**config.mk**
```make
export PLATFORM = ihp-sg13g2
export DESIGN_NAME = udma_lsu_host
export DESIGN_NICKNAME = d
export VERILOG_FILES = /design/src/rtl/udma_lsu_pkg.sv /design/src/rtl/udma_lsu_host.sv
export SDC_FILE = /design/constraint.sdc
export NUM_CORES = 1
export LEC_CHECK = 0
export BUFFER_PORTS_ARGS = -buffer_cell sg13g2_buf_2
export CORE_UTILIZATION = 55
export DETAILED_ROUTE_END_ITERATION = 12
export PLACE_DENSITY = 0.76
export SLEW_MARGIN = 30
export SYNTH_ARGS = -nofsm -noshare
export SYNTH_HDL_FRONTEND = slang
export SYNTH_SLANG_ARGS = --single-unit
```
**constraint.sdc**
```tcl
create_clock -name clk_i -period 2.7 [get_ports clk_i]
set_clock_uncertainty 0.05 [all_clocks]
set_input_delay 0.405 -clock clk_i [delete_from_list [all_inputs] [get_ports clk_i]]
set_output_delay 0.405 -clock clk_i [all_outputs]
set_load 0.02 [all_outputs]
```
**src/rtl/udma_lsu_pkg.sv**
```systemverilog
// udma_lsu_pkg: command bytes, frame lengths and FSM states shared by
// udma_lsu_host and udma_lsu_tap (checksum bytes under UDMA_LSU_HOST_CSUM_EN).
package udma_lsu_pkg;

  localparam logic [7:0] LSU_CMD_WR = 8'h57;
  localparam logic [7:0] LSU_CMD_RD = 8'h52;
  localparam logic [7:0] LSU_ACK    = 8'h4B;

`ifdef UDMA_LSU_HOST_CSUM_EN
  localparam int LSU_CSUM_BYTES = 1;
`else
  localparam int LSU_CSUM_BYTES = 0;
`endif

  localparam int LSU_WR_BYTES = 9 + LSU_CSUM_BYTES;
  localparam int LSU_RD_BYTES = 5 + LSU_CSUM_BYTES;
  localparam int LSU_WR_REPLY = 1 + LSU_CSUM_BYTES;
  localparam int LSU_RD_REPLY = 4 + LSU_CSUM_BYTES;
  localparam int LSU_FRAME_W  = 8 * LSU_WR_BYTES;

  // Reply bits kept: the checksum byte never lands in read data.
  localparam int LSU_RX_W = (LSU_CSUM_BYTES != 0) ? 32 : 24;

  typedef enum logic [1:0] {
    LSU_IDLE,
    LSU_SEND,
    LSU_WAIT,
    LSU_DONE
  } lsu_state_e;

  function automatic logic [7:0] lsu_xor4(input logic [31:0] w);
    return w[31:24] ^ w[23:16] ^ w[15:8] ^ w[7:0];
  endfunction

endpackage

```
**src/rtl/udma_lsu_host.sv**
```systemverilog
// udma_lsu_host: serialises host load/store requests into UART command
// frames and parses replies. Optional checksums: UDMA_LSU_HOST_CSUM_EN.
module udma_lsu_host
  import udma_lsu_pkg::*;
#(
  parameter int              TO_W        = 24,
  parameter logic [TO_W-1:0] TIMEOUT_CYC = TO_W'(1000000)
) (
  input  logic        clk_i,
  input  logic        rstn_i,
  input  logic        en_i,
  input  logic        host_req_i,
  output logic        host_gnt_o,
  input  logic        host_we_i,
  input  logic [31:0] host_addr_i,
  input  logic [31:0] host_wdata_i,
  output logic        host_valid_o,
  output logic [31:0] host_rdata_o,
  output logic        host_err_o,
  output logic        tx_valid_o,
  output logic [7:0]  tx_data_o,
  input  logic        tx_busy_i,
  input  logic        rx_valid_i,
  input  logic [7:0]  rx_data_i
);

  localparam logic [3:0] WR_LAST = 4'(LSU_WR_BYTES - 1);
  localparam logic [3:0] RD_LAST = 4'(LSU_RD_BYTES - 1);
  localparam logic [2:0] WR_RLAST = 3'(LSU_WR_REPLY - 1);
  localparam logic [2:0] RD_RLAST = 3'(LSU_RD_REPLY - 1);
  localparam logic [TO_W-1:0] TO_LAST = TIMEOUT_CYC - 1'b1;

  lsu_state_e state_q, state_d;

  logic [LSU_FRAME_W-1:0] frame_q, frame_d;
  logic [3:0]             bcnt_q;
  logic [2:0]             rcnt_q;
  logic [TO_W-1:0]        to_cnt_q;
  logic [LSU_RX_W-1:0]    rdata_q;
  logic                   we_q;
  logic                   sent_q;
  logic [31:0]            res_data_q, res_data_d;
  logic                   res_err_q, res_err_d;
`ifdef UDMA_LSU_HOST_CSUM_EN
  logic [7:0]             csum_q;
`endif

  logic take_req;
  logic tx_fire;
  logic last_byte;
  logic in_wait;
  logic rx_take;
  logic rx_done;
  logic to_hit;

  assign take_req  = (state_q == LSU_IDLE) && en_i && host_req_i;
  assign tx_fire   = (state_q == LSU_SEND) && en_i && !tx_busy_i && !sent_q;
  assign last_byte = bcnt_q == (we_q ? WR_LAST : RD_LAST);
  assign in_wait   = (state_q == LSU_WAIT) && en_i;
  assign rx_take   = in_wait && rx_valid_i;
  assign rx_done   = rx_take && (rcnt_q == (we_q ? WR_RLAST : RD_RLAST));
  assign to_hit    = to_cnt_q == TO_LAST;

  always_ff @(posedge clk_i) begin
    if (!rstn_i) state_q <= LSU_IDLE;
    else         state_q <= state_d;
  end

  always_comb begin
    state_d = state_q;
    unique case (state_q)
      LSU_IDLE: if (take_req) state_d = LSU_SEND;
      LSU_SEND: if (tx_fire && last_byte) state_d = LSU_WAIT;
      LSU_WAIT: if (rx_done || to_hit) state_d = LSU_DONE;
      LSU_DONE: state_d = LSU_IDLE;
      default:  state_d = LSU_IDLE;
    endcase
    if (!en_i) state_d = LSU_IDLE;
  end

  always_comb begin
    host_gnt_o   = take_req;
    host_valid_o = (state_q == LSU_DONE) && en_i;
    tx_valid_o   = tx_fire;
    tx_data_o    = tx_fire ? frame_q[LSU_FRAME_W-1 -: 8] : 8'h00;
    host_rdata_o = res_data_q;
    host_err_o   = res_err_q;
  end

  // Frames are left-aligned so every byte leaves from the top slice.
  always_comb begin
    frame_d = '0;
`ifdef UDMA_LSU_HOST_CSUM_EN
    if (host_we_i)
      frame_d = {LSU_CMD_WR, host_addr_i, host_wdata_i,
                 LSU_CMD_WR ^ lsu_xor4(host_addr_i) ^ lsu_xor4(host_wdata_i)};
    else
      frame_d[LSU_FRAME_W-1 -: 48] = {LSU_CMD_RD, host_addr_i,
                                      LSU_CMD_RD ^ lsu_xor4(host_addr_i)};
`else
    if (host_we_i)
      frame_d = {LSU_CMD_WR, host_addr_i, host_wdata_i};
    else
      frame_d[LSU_FRAME_W-1 -: 40] = {LSU_CMD_RD, host_addr_i};
`endif
  end

  always_comb begin
    logic       csum_ok;
    logic [7:0] ack;
    logic [31:0] rd;
    res_err_d  = 1'b1;
    res_data_d = 32'h0;
`ifdef UDMA_LSU_HOST_CSUM_EN
    csum_ok = (csum_q ^ rx_data_i) == 8'h00;
    ack     = rdata_q[7:0];
    rd      = rdata_q;
`else
    csum_ok = 1'b1;
    ack     = rx_data_i;
    rd      = {rdata_q, rx_data_i};
`endif
    if (rx_done) begin
      if (we_q) begin
        res_err_d = (ack != LSU_ACK) || !csum_ok;
      end else begin
        res_err_d  = !csum_ok;
        res_data_d = csum_ok ? rd : 32'h0;
      end
    end
  end

  always_ff @(posedge clk_i) begin
    if (!rstn_i) begin
      frame_q    <= '0;
      bcnt_q     <= '0;
      rcnt_q     <= '0;
      to_cnt_q   <= '0;
      rdata_q    <= '0;
      we_q       <= 1'b0;
      sent_q     <= 1'b0;
      res_data_q <= '0;
      res_err_q  <= 1'b0;
`ifdef UDMA_LSU_HOST_CSUM_EN
      csum_q     <= '0;
`endif
    end else begin
      sent_q <= tx_fire;
      unique case (1'b1)
        take_req: begin
          we_q    <= host_we_i;
          frame_q <= frame_d;
          bcnt_q  <= '0;
        end
        tx_fire: begin
          frame_q <= frame_q << 8;
          bcnt_q  <= bcnt_q + 4'd1;
          if (last_byte) begin
            to_cnt_q <= '0;
            rcnt_q   <= '0;
            rdata_q  <= '0;
`ifdef UDMA_LSU_HOST_CSUM_EN
            csum_q   <= '0;
`endif
          end
        end
        in_wait: begin
          to_cnt_q <= to_cnt_q + 1'b1;
          if (rx_take) begin
            rcnt_q  <= rcnt_q + 3'd1;
            rdata_q <= {rdata_q[LSU_RX_W-9:0], rx_data_i};
`ifdef UDMA_LSU_HOST_CSUM_EN
            csum_q  <= csum_q ^ rx_data_i;
`endif
          end
          if (rx_done || to_hit) begin
            res_data_q <= res_data_d;
            res_err_q  <= res_err_d;
          end
        end
        default: ;
      endcase
    end
  end

endmodule

```
After elaboration in Yosys (flattened, before gate mapping). Cells that the tools add are included.

Register bits: 164. Latch bits: 0. RAM bits: 0. ROM bits: 0. Output and inout bits: 44. Word-level logic and storage cells: 68. Memories: 0.

Add/subtract/negate cells: 3. $mul: 0. Div/mod/pow operators: 0. $lt $le $gt $ge: 0. Equal/unequal tests: 12. Shift-type cells: 0. Mux-type cells: 22. Bitwise operators: 0. Reductions and logical operators: 21.

Operators by type and width (number): $pmux W72 S2 (1); $mux W32 (3); $pmux W24 S2 (2); $mux W24 (2); $mux W35 (1); $add A24 B1 Y24 const B (1); $eq A24 B20 Y1 const B (1); $logic_and A1 B1 Y1 (10); $mux W2 (4); $mux W8 (1); $ne A2 B1 Y1 const B (4); $ne A8 B7 Y1 const B (1); $pmux W2 S4 (1); $pmux W4 S2 (1); $mux W3 (2); $pmux W3 S2 (1); $reduce_and A2 Y1 (3); $reduce_and A3 Y1 (2); $add A4 B1 Y4 const B (1); $eq A2 B2 Y1 const B (2); $eq A4 B4 Y1 (1); $mux W4 (1); $reduce_bool A2 Y1 (2); $add A3 B1 Y3 const B (1); other kinds (7) (9).

Depth between registers and ports, before layout. Gate-level depths: netlist of the first run.

Word-level depth: 7. Depth in mapped cells: 10. Gate-level depth less buffers: 6.

Least setup slack after synthesis of the first run. Ideal clock, no wire load.

Path type: input port to output port. Start point: input port en_i. End point: output port tx_data_o[0]. Arrival: 1.231 ns. Required time: 2.245 ns. Setup slack: 1.014 ns. Stages on the path: 7. Cell sequence: nand2_1 > or4_1 > buf_1 > inv_1 > buf_2 > buf_1 > and2_1.

Cells in the longest elaborated chain, start to end: 4.

Ends and longest elaborated chain: start: declaration (line udma_lsu_host.sv:11) `input logic en_i,`; $logic_and A1 B1 Y1 (3 in a row) (line udma_lsu_host.sv:57) `assign tx_fire = (state_q == LSU_SEND) && en_i && !tx_busy_i && !sent_q;`; net tx_valid_o (line udma_lsu_host.sv:20) `output logic tx_valid_o,`; $mux W8 (line udma_lsu_host.sv:85) `tx_data_o = tx_fire ? frame_q[LSU_FRAME_W-1 -: 8] : 8'h00;`; end: declaration (line udma_lsu_host.sv:21) `output logic [7:0] tx_data_o,`.

The timed path passes the listed nets, and every way through them passes these cells.

Final worst setup path of the first run.
Start point: register state_q[0]. End point: output port tx_data_o[0].

Cells in the longest elaborated chain, start to end: 5.

Ends and longest elaborated chain: start: declaration (line udma_lsu_host.sv:33) `lsu_state_e state_q, state_d;`; start signal: assignment (line udma_lsu_host.sv:66) `else state_q <= state_d;`; $eq A2 B1 Y1 (line udma_lsu_host.sv:57); $logic_and A1 B1 Y1 (3 in a row) (line udma_lsu_host.sv:57); $mux W8 (line udma_lsu_host.sv:85).

No other way between the ends.

==> results of run 1 <==
## cell usage in the layout, fill, tap and decap left out, types with 5 or more instances in the layout
| master | instances |
|---|---|
| dfrbpq_1 | 164 |
| tiehi | 164 |
| buf_2 | 123 |
| nor2_1 | 91 |
| buf_1 | 85 |
| a21oi_1 | 84 |
| nand2_1 | 80 |
| nand3_1 | 62 |
| inv_1 | 52 |
| o21ai_1 | 49 |
| nor3_1 | 41 |
| mux2_1 | 36 |
| buf_8 | 33 |
| a22oi_1 | 28 |
| nand4_1 | 25 |
| nand2_2 | 20 |
| buf_16 | 16 |
| and2_1 | 12 |
| nand2b_1 | 12 |
| or2_1 | 8 |
| or4_1 | 6 |
| nor2b_1 | 5 |
## area by class of cell
cell class / instances / area [sq um] / area share [%]
Clock inverter: 4 / 21.8 / 0.119
Tie cell: 164 / 1190 / 6.50
Multi-Input combinational cell: 582 / 5580 / 30.5
Inverter: 48 / 261 / 1.43
Sequential cell: 164 / 8030 / 43.8
Clock buffer: 49 / 1500 / 8.21
Timing Repair Buffer: 208 / 1730 / 9.46
## routing by layer
metal | vias to the layer above | part of all wire [%] | global-route usage (%)
Metal5 | - | 0 | 0
Metal4 | 0 | 3.3 | 0.282
Metal3 | 146 | 42 | 14.1
Metal2 | 2990 | 55 | 24.9
Metal1 | 3632 | - | -
## synthesized netlist by cell type, types with 12 or more instances
cell | count | area, sq um
o21ai_1 | 49 | 445
and2_1 | 12 | 109
nand3_1 | 62 | 562
inv_1 | 48 | 261
nand2b_1 | 12 | 109
buf_1 | 44 | 319
nor2_1 | 91 | 660
nand4_1 | 25 | 272
a22oi_1 | 28 | 304
nand2_2 | 20 | 218
nor3_1 | 41 | 372
nand2_1 | 80 | 581
mux2_1 | 36 | 653
a21oi_1 | 84 | 762
buf_2 | 17 | 154
dfrbpq_1 | 164 | 8030
## metrics by stage
step	utilization [%]	hold WS [ns]	setup WS, ns	total power [mW]
2_1_floorplan	-	0.213	1.01	3.53
3_3_place_gp	65.0	0.224	0.677	3.60
3_5_place_dp	65.0	0.225	0.625	3.60
4_1_cts	70.9	0.128	0.593	6.16
5_1_grt	70.9	0.123	0.461	6.30
6_report	70.9	0.158	0.640	6.13
## state kept, by name, summed over array words and instances (netlist names)
signal and cells:
to_cnt_q 24, we_q 1, sent_q 1, rdata_q 24, host_err_o 1, frame_q 72, bcnt_q 4, state_q 2
rcnt_q 3, host_rdata_o 32
## worst min-delay path, cell delays in order
cell and delay, ns:
buf_2 0.07, nand2_2 0.03, o21ai_1 0.04
## power by group
part | total [mW] | internal, mW | switching, mW
logic | 0.214 | 0.0870 | 0.127
clock network | 2.55 | 1.76 | 0.790
registers | 3.37 | 3.35 | 0.0180
total | 6.13 | 5.20 | 0.935
## logic make-up (layout without fill, tap and decap cells)
kind of cell / Yosys count / in the layout / synth area share, %
AOI/OAI and AO/OA: 165 / 165 / 10.7
muxes: 36 / 36 / 4.47
other: 1 / 164 / 0.0497
and+or+nand+nor: 378 / 378 / 22.7
buffers and inverters: 124 / 309 / 6.77
DFF: 164 / 164 / 55.0
xor gates and xnor gates: 3 / 3 / 0.298
## worst max-delay path by stage
stage	startpoint	endpoint	cells after the start
finish	state_q[0]	tx_data_o[0]	6
global route	state_q[0]	tx_data_o[6]	6
CTS	state_q[0]	tx_data_o[6]	6
floorplan	en_i	tx_data_o[0]	7
global placement	en_i	host_rdata_o[6]	9
detailed placement	en_i	host_rdata_o[3]	9
==> metrics.txt, run 1 <==
Slowest cell on crit path=or4_1; endpoints failing hold=0; Post-CTS Setup Bufs=0; core area=25800 sq um; dominant synthesized flop cell=dfrbpq_1; Residual DRC=0; CTS tree=built; TritonRoute pass-1 iters=4; largest net degree at the start of global routing=17; vias=6768; Clock Pin Slew Worst Setup and Hold Paths=0.03 ns; vias in the first global route=6967; Metal2 wire length=15.1 mm; Area growth, synth to finish=25.4%; Post-Layout Cell Count=1219; clock latency on the worst-skew pair=0.37 ns; # clock sinks=164; DIE AREA=39200 sq um; Vias/cell=5.55; final instance area=18300 sq um; CP max stage delay=0.24 ns; first-pass GRT wire length=44.2 mm; FF-to-FF End=host_rdata_o[3]; CTS H-tree lvls=5; Synth Register Bits=164; post-cts resize count=0; Synth cell types=30; setup slack, reg-to-reg=0.86 ns; max-fanout violation count=1; min-delay src=rx_data_i[6]; Routed WL per cell=22.6 um; PwrDens=335 nW/um^2; CP arrival=1.61 ns; CP required=2.25 ns; initial antenna violation count=0; global route total overflow=0; Top delay family on crit path=buffers and inverters; max cap viols=0; cell count after synthesis=871; DP Cell Count=1166; FF-to-FF Start=state_q[0]; Nets=1296; Hold Path Cell Cnt=3; Seq/Total Area, Yosys=55.0%; CP Capture Type=output pin; die width=198 um; startpoint types=flop; max-slew violations=0; drt initial violations=454; Max VDD drop=10.5 mV; Final min period=2.06 ns; CTS buffer count=49; Tightest Hold Check Type=input port to flop; DR WL Metal3=11.6 mm; worst hold path endpoint=host_rdata_o[6]; initial cell density of the core=56.6%; gpl congestion=0.544; ANT nets after route=0; final setup violation count=0; Achievable Freq=0.485 GHz; RSZ-0062 raised after global routing=no; placed wire-length estimate=21.0 mm; final WL=27.6 mm; Yosys Warn Count=1; gr usage total=9.53%; Ports=123; Critical Path Fanout Max=8; diodes inserted=0; critical path class=flop to output pin; Pleak=572 nW; tap cell count=0; worst slew pin tran=0.406 ns; status=complete, but fails checks; cell count of the worst reg-to-reg path=8; failing checks=fanout limit; Rel. slew slack=83.8%; root buffer cell=buf_8; Synth Cell Area=14600 sq um; Area after DPL=16800 sq um; critical path cell sequence=nand2_1 -> or4_1 -> inv_1 -> buf_1 -> and2_1 -> buf_2; critical path buffer and inverter count=3; DR WL Metal4=919 um; Rows=42; number of buffers added on ports=122; mean area per synthesized cell=16.8 sq um; die height=198 um; fillers=1224; # hold bufs at CTS=0; share of cells above drive strength 1=16.1%; final setup TNS=0 ns; Max Root-Sink Buffers=3; Tcrit/Tclk final=76.3%
Note: power is estimated with default switching activity, not from simulation.
==> run 2, diff against run 1 <==
--- a/config.mk
+++ b/config.mk
@@ -6,9 +6,9 @@
 export NUM_CORES = 1
 export LEC_CHECK = 0
 export BUFFER_PORTS_ARGS = -buffer_cell sg13g2_buf_2
-export CORE_UTILIZATION = 55
+export CORE_UTILIZATION = 52
 export DETAILED_ROUTE_END_ITERATION = 12
-export PLACE_DENSITY = 0.76
+export PLACE_DENSITY = 0.75
 export SLEW_MARGIN = 30
 export SYNTH_ARGS = -nofsm -noshare
 export SYNTH_HDL_FRONTEND = slang
==> constraint.sdc (replaced) <==
create_clock -name clk_i -period 1.7 [get_ports clk_i]
set_clock_uncertainty 0.05 [all_clocks]
set_input_delay 0.255 -clock clk_i [delete_from_list [all_inputs] [get_ports clk_i]]
set_output_delay 0.255 -clock clk_i [all_outputs]
set_load 0.02 [all_outputs]
==> run 2 against run 1 <==
The run still ends with fanout limit unresolved. First-iteration DRC count decreased by 21%. Flip-flop and latch count unchanged. Worst setup slack got worse by 0.50 ns. Via count increased by 2.6%. Sequential share of layout area decreased by 0.88 points. Combinational power increased by 71%. Power increased by 60%. Final area increased by 2.1%. Clock-buffer cell count unchanged. Critical path depth decreased by 1. Core utilization decreased by 2.0 points. Critical endpoint is now tx_data_o[5].
==> metrics.txt, run 2 (same netlist as run 1, synthesis figures left out) <==
status=complete, but fails checks; failing checks=fanout limit; Post-Layout Cell Count=1249 (+2.5%); vias in the first global route=7283 (+4.5%); Most flops, register=frame_q; RSZ-0062 raised after global routing=no; Worst setup endpoint=tx_data_o[5]; endpoints failing hold=0 (unchanged); Routed WL per cell=22.5 um (-0.54%); # clock sinks=164 (unchanged); PwrDens=523 nW/um^2 (+56%); final setup violation count=0 (unchanged); final WL=28.1 mm (+1.9%); P_sw=1.51 mW (+62%); DR WL Metal4=839 um (-8.7%); initial antenna violation count=0 (unchanged); Hold WS=0.0155 ns (-0.142 ns); CTS tree=built; Tightest Hold Check Type=input port to flop; tap cell count=0 (unchanged); FF-to-FF End=frame_q[57]; worst slew pin tran=0.341 ns (-0.0651 ns); Comb pwr share=3.7% (+0.2 points); core area=27200 sq um (+5.1%); Achievable Freq=0.641 GHz; most common cell after layout, fill and taps aside=tiehi; max reg flops=72 (unchanged); critical path class=flop to output pin; root buffer cell=buf_8; share of cells above drive strength 1=17.4% (+1.3 points); max-fanout violation count=1 (unchanged); Internal Power=8.28 mW (+59%); max cap viols=0 (unchanged); global route total overflow=0 (unchanged); setup slack, reg-to-reg=0.16 ns (-0.70 ns); Rows=43 (+2.4%); clock latency on the worst-skew pair=0.37 ns (about the same); CP arrival=1.26 ns (-0.35 ns); CTS H-tree lvls=5 (unchanged); crit path from=state_q[1]; ANT nets after route=0 (unchanged); final setup TNS=0 ns (unchanged); die width=203 um (+2.3%); Max VDD drop=8.11 mV (-23%); Ports=123 (unchanged); DP Cell Count=1185 (+1.6%); TritonRoute pass-1 iters=5 (+1); fillers=1328 (+8.5%); diodes inserted=0 (unchanged); DIE AREA=41100 sq um (+4.7%); die height=203 um (+2.3%); Switching Fraction=15.4% (+0.19 points); Post-CTS Setup Bufs=0 (unchanged); Max Root-Sink Buffers=3 (unchanged); initial cell density of the core=53.8% (-2.7 points); Clock Pin Slew Worst Setup and Hold Paths=0.03 ns (about the same); CP Capture Type=output pin; final instance area=18700 sq um (+2.1%); vias=6941 (+2.6%); startpoint types=flop; Clock power frac=41.6% (about the same); DR WL Metal3=11.8 mm (+2.0%); placed wire-length estimate=21.3 mm (+1.4%); gpl congestion=0.550 (+0.97%); largest net degree at the start of global routing=17 (unchanged); max-slew violations=0 (unchanged); Residual DRC=0 (unchanged); Critical Path Fanout Max=8 (unchanged); CP required=1.39 ns (-0.86 ns); Area growth, synth to finish=28.0%; Vias/cell=5.56 (about the same); number of buffers added on ports=122 (unchanged); Area after DPL=17000 sq um (+1.1%); Rel. slew slack=86.4% (+2.6 points); gr usage total=9.18% (-0.35 points); Flop pwr share=54.7% (-0.2 points); Pleak=635 nW (+11%); Final min period=1.56 ns; CTS buffer count=49 (unchanged); drt initial violations=360 (-21%); first-pass GRT wire length=44.7 mm (+1.3%); most frequent cells in the layout=tiehi (164), dfrbpq_1 (163), buf_2 (139), nor2_1 (91), buf_1 (85); power consumption=9.79 mW (+60%); Nets=1326 (+2.3%); Metal2 wire length=15.5 mm (+2.3%); Tcrit/Tclk final=91.8%; Hold Path Cell Cnt=3 (unchanged); cell count of the worst reg-to-reg path=9 (+1); FF-to-FF Start=state_q[1]
-- run 2: layer usage --
| layer | vias up | global-route usage [%] | share of wire, % |
|---|---|---|---|
| Metal5 | - | 0 | 0.096 |
| Metal1 | 3696 | - | - |
| Metal2 | 3098 | 23.6 | 55 |
| Metal3 | 142 | 14.1 | 42 |
| Metal4 | 5 | 0.129 | 3.0 |
-- run 2: worst min path at each step --
stage                     slack, ns          endpoint          from
final                          0.02        state_q[0]    host_req_i
after global placement         0.23  host_rdata_o[27]   rdata_q[19]
after global routing          0.004        state_q[0]    host_req_i
after CTS                     0.001   host_rdata_o[2]  rx_data_i[2]
after detailed placement       0.23  host_rdata_o[27]   rdata_q[19]
after floorplan                0.21  host_rdata_o[31]   rdata_q[23]
-- run 2: critical path, stage by stage, from the launching register on --
cell and delay [ns]:
dfrbpq_1 0.23, or4_1 0.24, inv_1 0.07, buf_4 0.13, and2_1 0.12, buf_2 0.11
-- run 2: area by class of cell --
class | instances | area (sq um) | area share, %
clock buffer | 49 | 1500 | 8.04
clock inverter | 4 | 21.8 | 0.116
inverter | 48 | 263 | 1.41
multi-input combinational | 582 | 5580 | 29.8
sequential | 164 | 8040 | 43.0
tie | 164 | 1190 | 6.36
timing repair buffer | 238 | 2110 | 11.3
-- run 2: repair_timing --
action | 4_1_cts | 5_1_grt
endpoints found under the setup margin | 0 | 17
hold buffers | 10 | 1
gates resized for setup | 0 | 6
endpoints found under the hold margin | 10 | 1
-- run 2: power by group through the flow --
stage | clock network [mW] | registers [mW] | logic (mW)
after floorplan | 0 | 5.38 | 0.216
after global placement | 0 | 5.39 | 0.333
after detailed placement | 0 | 5.40 | 0.337
after CTS | 4.11 | 5.35 | 0.355
after global routing | 4.29 | 5.35 | 0.408
final | 4.07 | 5.35 | 0.365
-- run 2: stage by stage --
step           util (%)  setup slack, ns
5_1_grt            68.9          0.00190
6_report           68.9            0.139
2_1_floorplan         -            0.314
4_1_cts            68.8          0.00808
3_3_place_gp       62.5            0.178
3_5_place_dp       62.6           0.0555
==> run 3, diff against run 2 <==
--- a/config.mk
+++ b/config.mk
@@ -5,8 +5,9 @@
 export SDC_FILE = /design/constraint.sdc
 export NUM_CORES = 1
 export LEC_CHECK = 0
+export ABC_AREA = 1
 export BUFFER_PORTS_ARGS = -buffer_cell sg13g2_buf_2
-export CORE_UTILIZATION = 52
+export CORE_UTILIZATION = 51
 export DETAILED_ROUTE_END_ITERATION = 12
 export PLACE_DENSITY = 0.75
 export SLEW_MARGIN = 30
==> run 3 against run 2 <==
The flow still finishes with violations (fanout limit). Fmax is 5.0% lower. Die area decreased by 5.5%. Non-clock buffer count down 3.
==> metrics.txt, run 3 <==
status=complete, but fails checks; failing checks=fanout limit; Most flops, register=frame_q; Synth Register Bits=164 (unchanged); Max VDD drop=8.11 mV (about the same); vias=6455 (-7.0%); DIE AREA=38800 sq um (-5.5%); Pleak=595 nW (-6.3%); Clock Pin Slew Worst Setup and Hold Paths=0.03 ns (about the same); final WL=26.4 mm (-6.2%); most common cell in the synthesized netlist=dfrbpq_1; final setup violation count=0 (unchanged); diodes inserted=0 (unchanged); Yosys Warn Count=1 (unchanged); initial antenna violation count=0 (unchanged); vias in the first global route=6788 (-6.8%); mean area per synthesized cell=17.1 sq um (+1.7%); dominant synthesized flop cell=dfrbpq_1; PwrDens=548 nW/um^2 (+4.7%); drt initial violations=292 (-19%); commonest cells in the netlist=dfrbpq_1 (164), nand2_1 (119), a22oi_1 (96); gr usage total=9.16% (-0.012 points); Ports=123 (unchanged); post-route core utilization=69.1% (+0.18 points); CP Capture Type=flop; CTS H-tree lvls=5 (unchanged); Rel. slew slack=84.6% (-1.9 points); max-fanout violation count=1 (unchanged); gpl congestion=0.516 (-6.1%); CP arrival=1.84 ns (+0.58 ns); Vias/cell=5.48 (-1.3%); die height=197 um (-2.8%); Residual DRC=0 (unchanged); Critical Path Fanout Max=3 (-5); Comb pwr share=3.2% (-0.5 points); endpoints failing hold=0 (unchanged); worst slew pin tran=0.387 ns (+0.0466 ns); largest net degree at the start of global routing=17 (unchanged); root buffer cell=buf_8; global route total overflow=0 (unchanged); Synth cell types=24 (-20%); top-area cell type share of the netlist area=60.1% (+5.1 points); first-pass GRT wire length=42.2 mm (-5.7%); Tcrit/Tclk final=96.7% (+4.9 points); Clock power frac=41.8% (+0.2 points); initial cell density of the core=52.2% (-1.6 points); Achievable Freq=0.609 GHz (-5.0%); Internal Power=8.22 mW (-0.67%); area leader, netlist=dfrbpq_1; tap cell count=0 (unchanged); cell count after synthesis=784 (-10%); RSZ-0062 raised after global routing=yes; final setup TNS=0 ns (unchanged); Tightest Hold Check Type=input port to flop; Max Root-Sink Buffers=3 (unchanged); clock latency on the worst-skew pair=0.37 ns (about the same); max cap viols=0 (unchanged); P_sw=1.47 mW (-3.0%); Switching Fraction=15.1% (-0.30 points); CP required=1.89 ns (+0.50 ns); Rows=42 (-2.3%); ANT nets after route=0 (unchanged); Nets=1254 (-5.4%); max-slew violations=0 (unchanged); Final min period=1.64 ns (+0.0826 ns); Seq/Total Area, Yosys=60.1% (+5.1 points); TritonRoute pass-1 iters=4 (-1); # clock sinks=164 (unchanged); Area growth, synth to finish=32.3%; top cells by area, synth=dfrbpq_1 (60%), a22oi_1 (7.8%), nand2_1 (6.5%); number of buffers added on ports=122 (unchanged); die width=197 um (-2.8%); power consumption=9.69 mW (-1.0%); CTS buffer count=49 (unchanged); Synth Cell Area=13400 sq um (-8.5%); critical path class=flop to flop; most common cell after layout, fill and taps aside=tiehi; startpoint types=flop; placed wire-length estimate=20.0 mm (-5.9%); Routed WL per cell=22.4 um (-0.51%); share of cells above drive strength 1=17.3% (-0.042 points); most frequent cells in the layout=tiehi (164), dfrbpq_1 (162), buf_2 (137), nand2_1 (119), a22oi_1 (96); core area=25600 sq um (-5.7%); CTS tree=built; Flop pwr share=55.0% (+0.3 points); max reg flops=72 (unchanged); # hold bufs at CTS=0 (-10)
## run 3: repair_timing
action | CTS | global route
endpoints found under the setup margin | 1 | 22
setup buffers | 0 | 7
gates resized for setup | 1 | 10
endpoints found under the hold margin | 0 | 0
cloned | 0 | 0
## run 3: area by class of cell
| cell class | instances | area (sq um) |
|---|---|---|
| sequential | 164 | 8040 |
| fill | 1227 | 7920 |
| multi-input combinational | 512 | 4650 |
| timing repair buffer | 235 | 2020 |
| clock buffer | 49 | 1500 |
| tie | 164 | 1190 |
| inverter | 49 | 269 |
| clock inverter | 4 | 21.8 |
## run 3: metrics by stage
step | hold slack [ns] | std cells | setup slack (ns) | cell area (sq um)
final | 0.0313 | 1177 | 0.0569 | 17700
after global routing | 0.0145 | 1177 | -0.0781 | 17700
after CTS | 0.0111 | 1170 | 0.0207 | 17600
after detailed placement | 0.233 | 1117 | 0.0290 | 16100
after global placement | 0.226 | 1117 | 0.0770 | 16100
after floorplan | 0.213 | 947 | 0.00714 | 14600
## run 3: critical path, cell delays in order (launching register included)
cell	delay [ns]
dfrbpq_2	0.19
nand2_2	0.08
nor3_2	0.09
nand4_1	0.15
nor3_2	0.11
nand4_1	0.16
nor3_2	0.11
nand3_1	0.14
buf_2	0.12
nor2_2	0.05
nand4_1	0.12
nand2_1	0.06
nor2b_2	0.09
## run 3: kinds of logic after synthesis
group	count (synthesis)	share of synthesized area, %
AO/OA/AOI/OAI	219	17.2
flip-flops	164	60.1
XOR/XNOR	1	0.109
AND/OR/NAND/NOR	292	17.4
buffers and inverters	107	5.14
other	1	0.0543
## run 3: path summary, 6_finish.rpt
kind	startpoint	end	slack (ns)	cells after the start
worst min register to register	rcnt_q[2]	rcnt_q[2]	0.24	1
worst max-delay path	to_cnt_q[1]	to_cnt_q[23]	0.06	12
worst min-delay path	en_i	state_q[0]	0.03	3
worst max register to register	to_cnt_q[1]	to_cnt_q[23]	0.06	12
## run 3: power by group through the flow
stage / sequential, mW / clock [mW] / combinational (mW)
floorplan: 5.37 / 0 / 0.163
global placement: 5.37 / 0 / 0.293
detailed placement: 5.37 / 0 / 0.297
CTS: 5.33 / 4.08 / 0.300
global route: 5.33 / 4.26 / 0.347
finish: 5.33 / 4.05 / 0.307
## run 3: metal layers
metal,GRT usage (%),wire length (um)
Metal2,22.9,14100
Metal3,14.5,11500
Metal4,0.171,689
Metal5,0,0
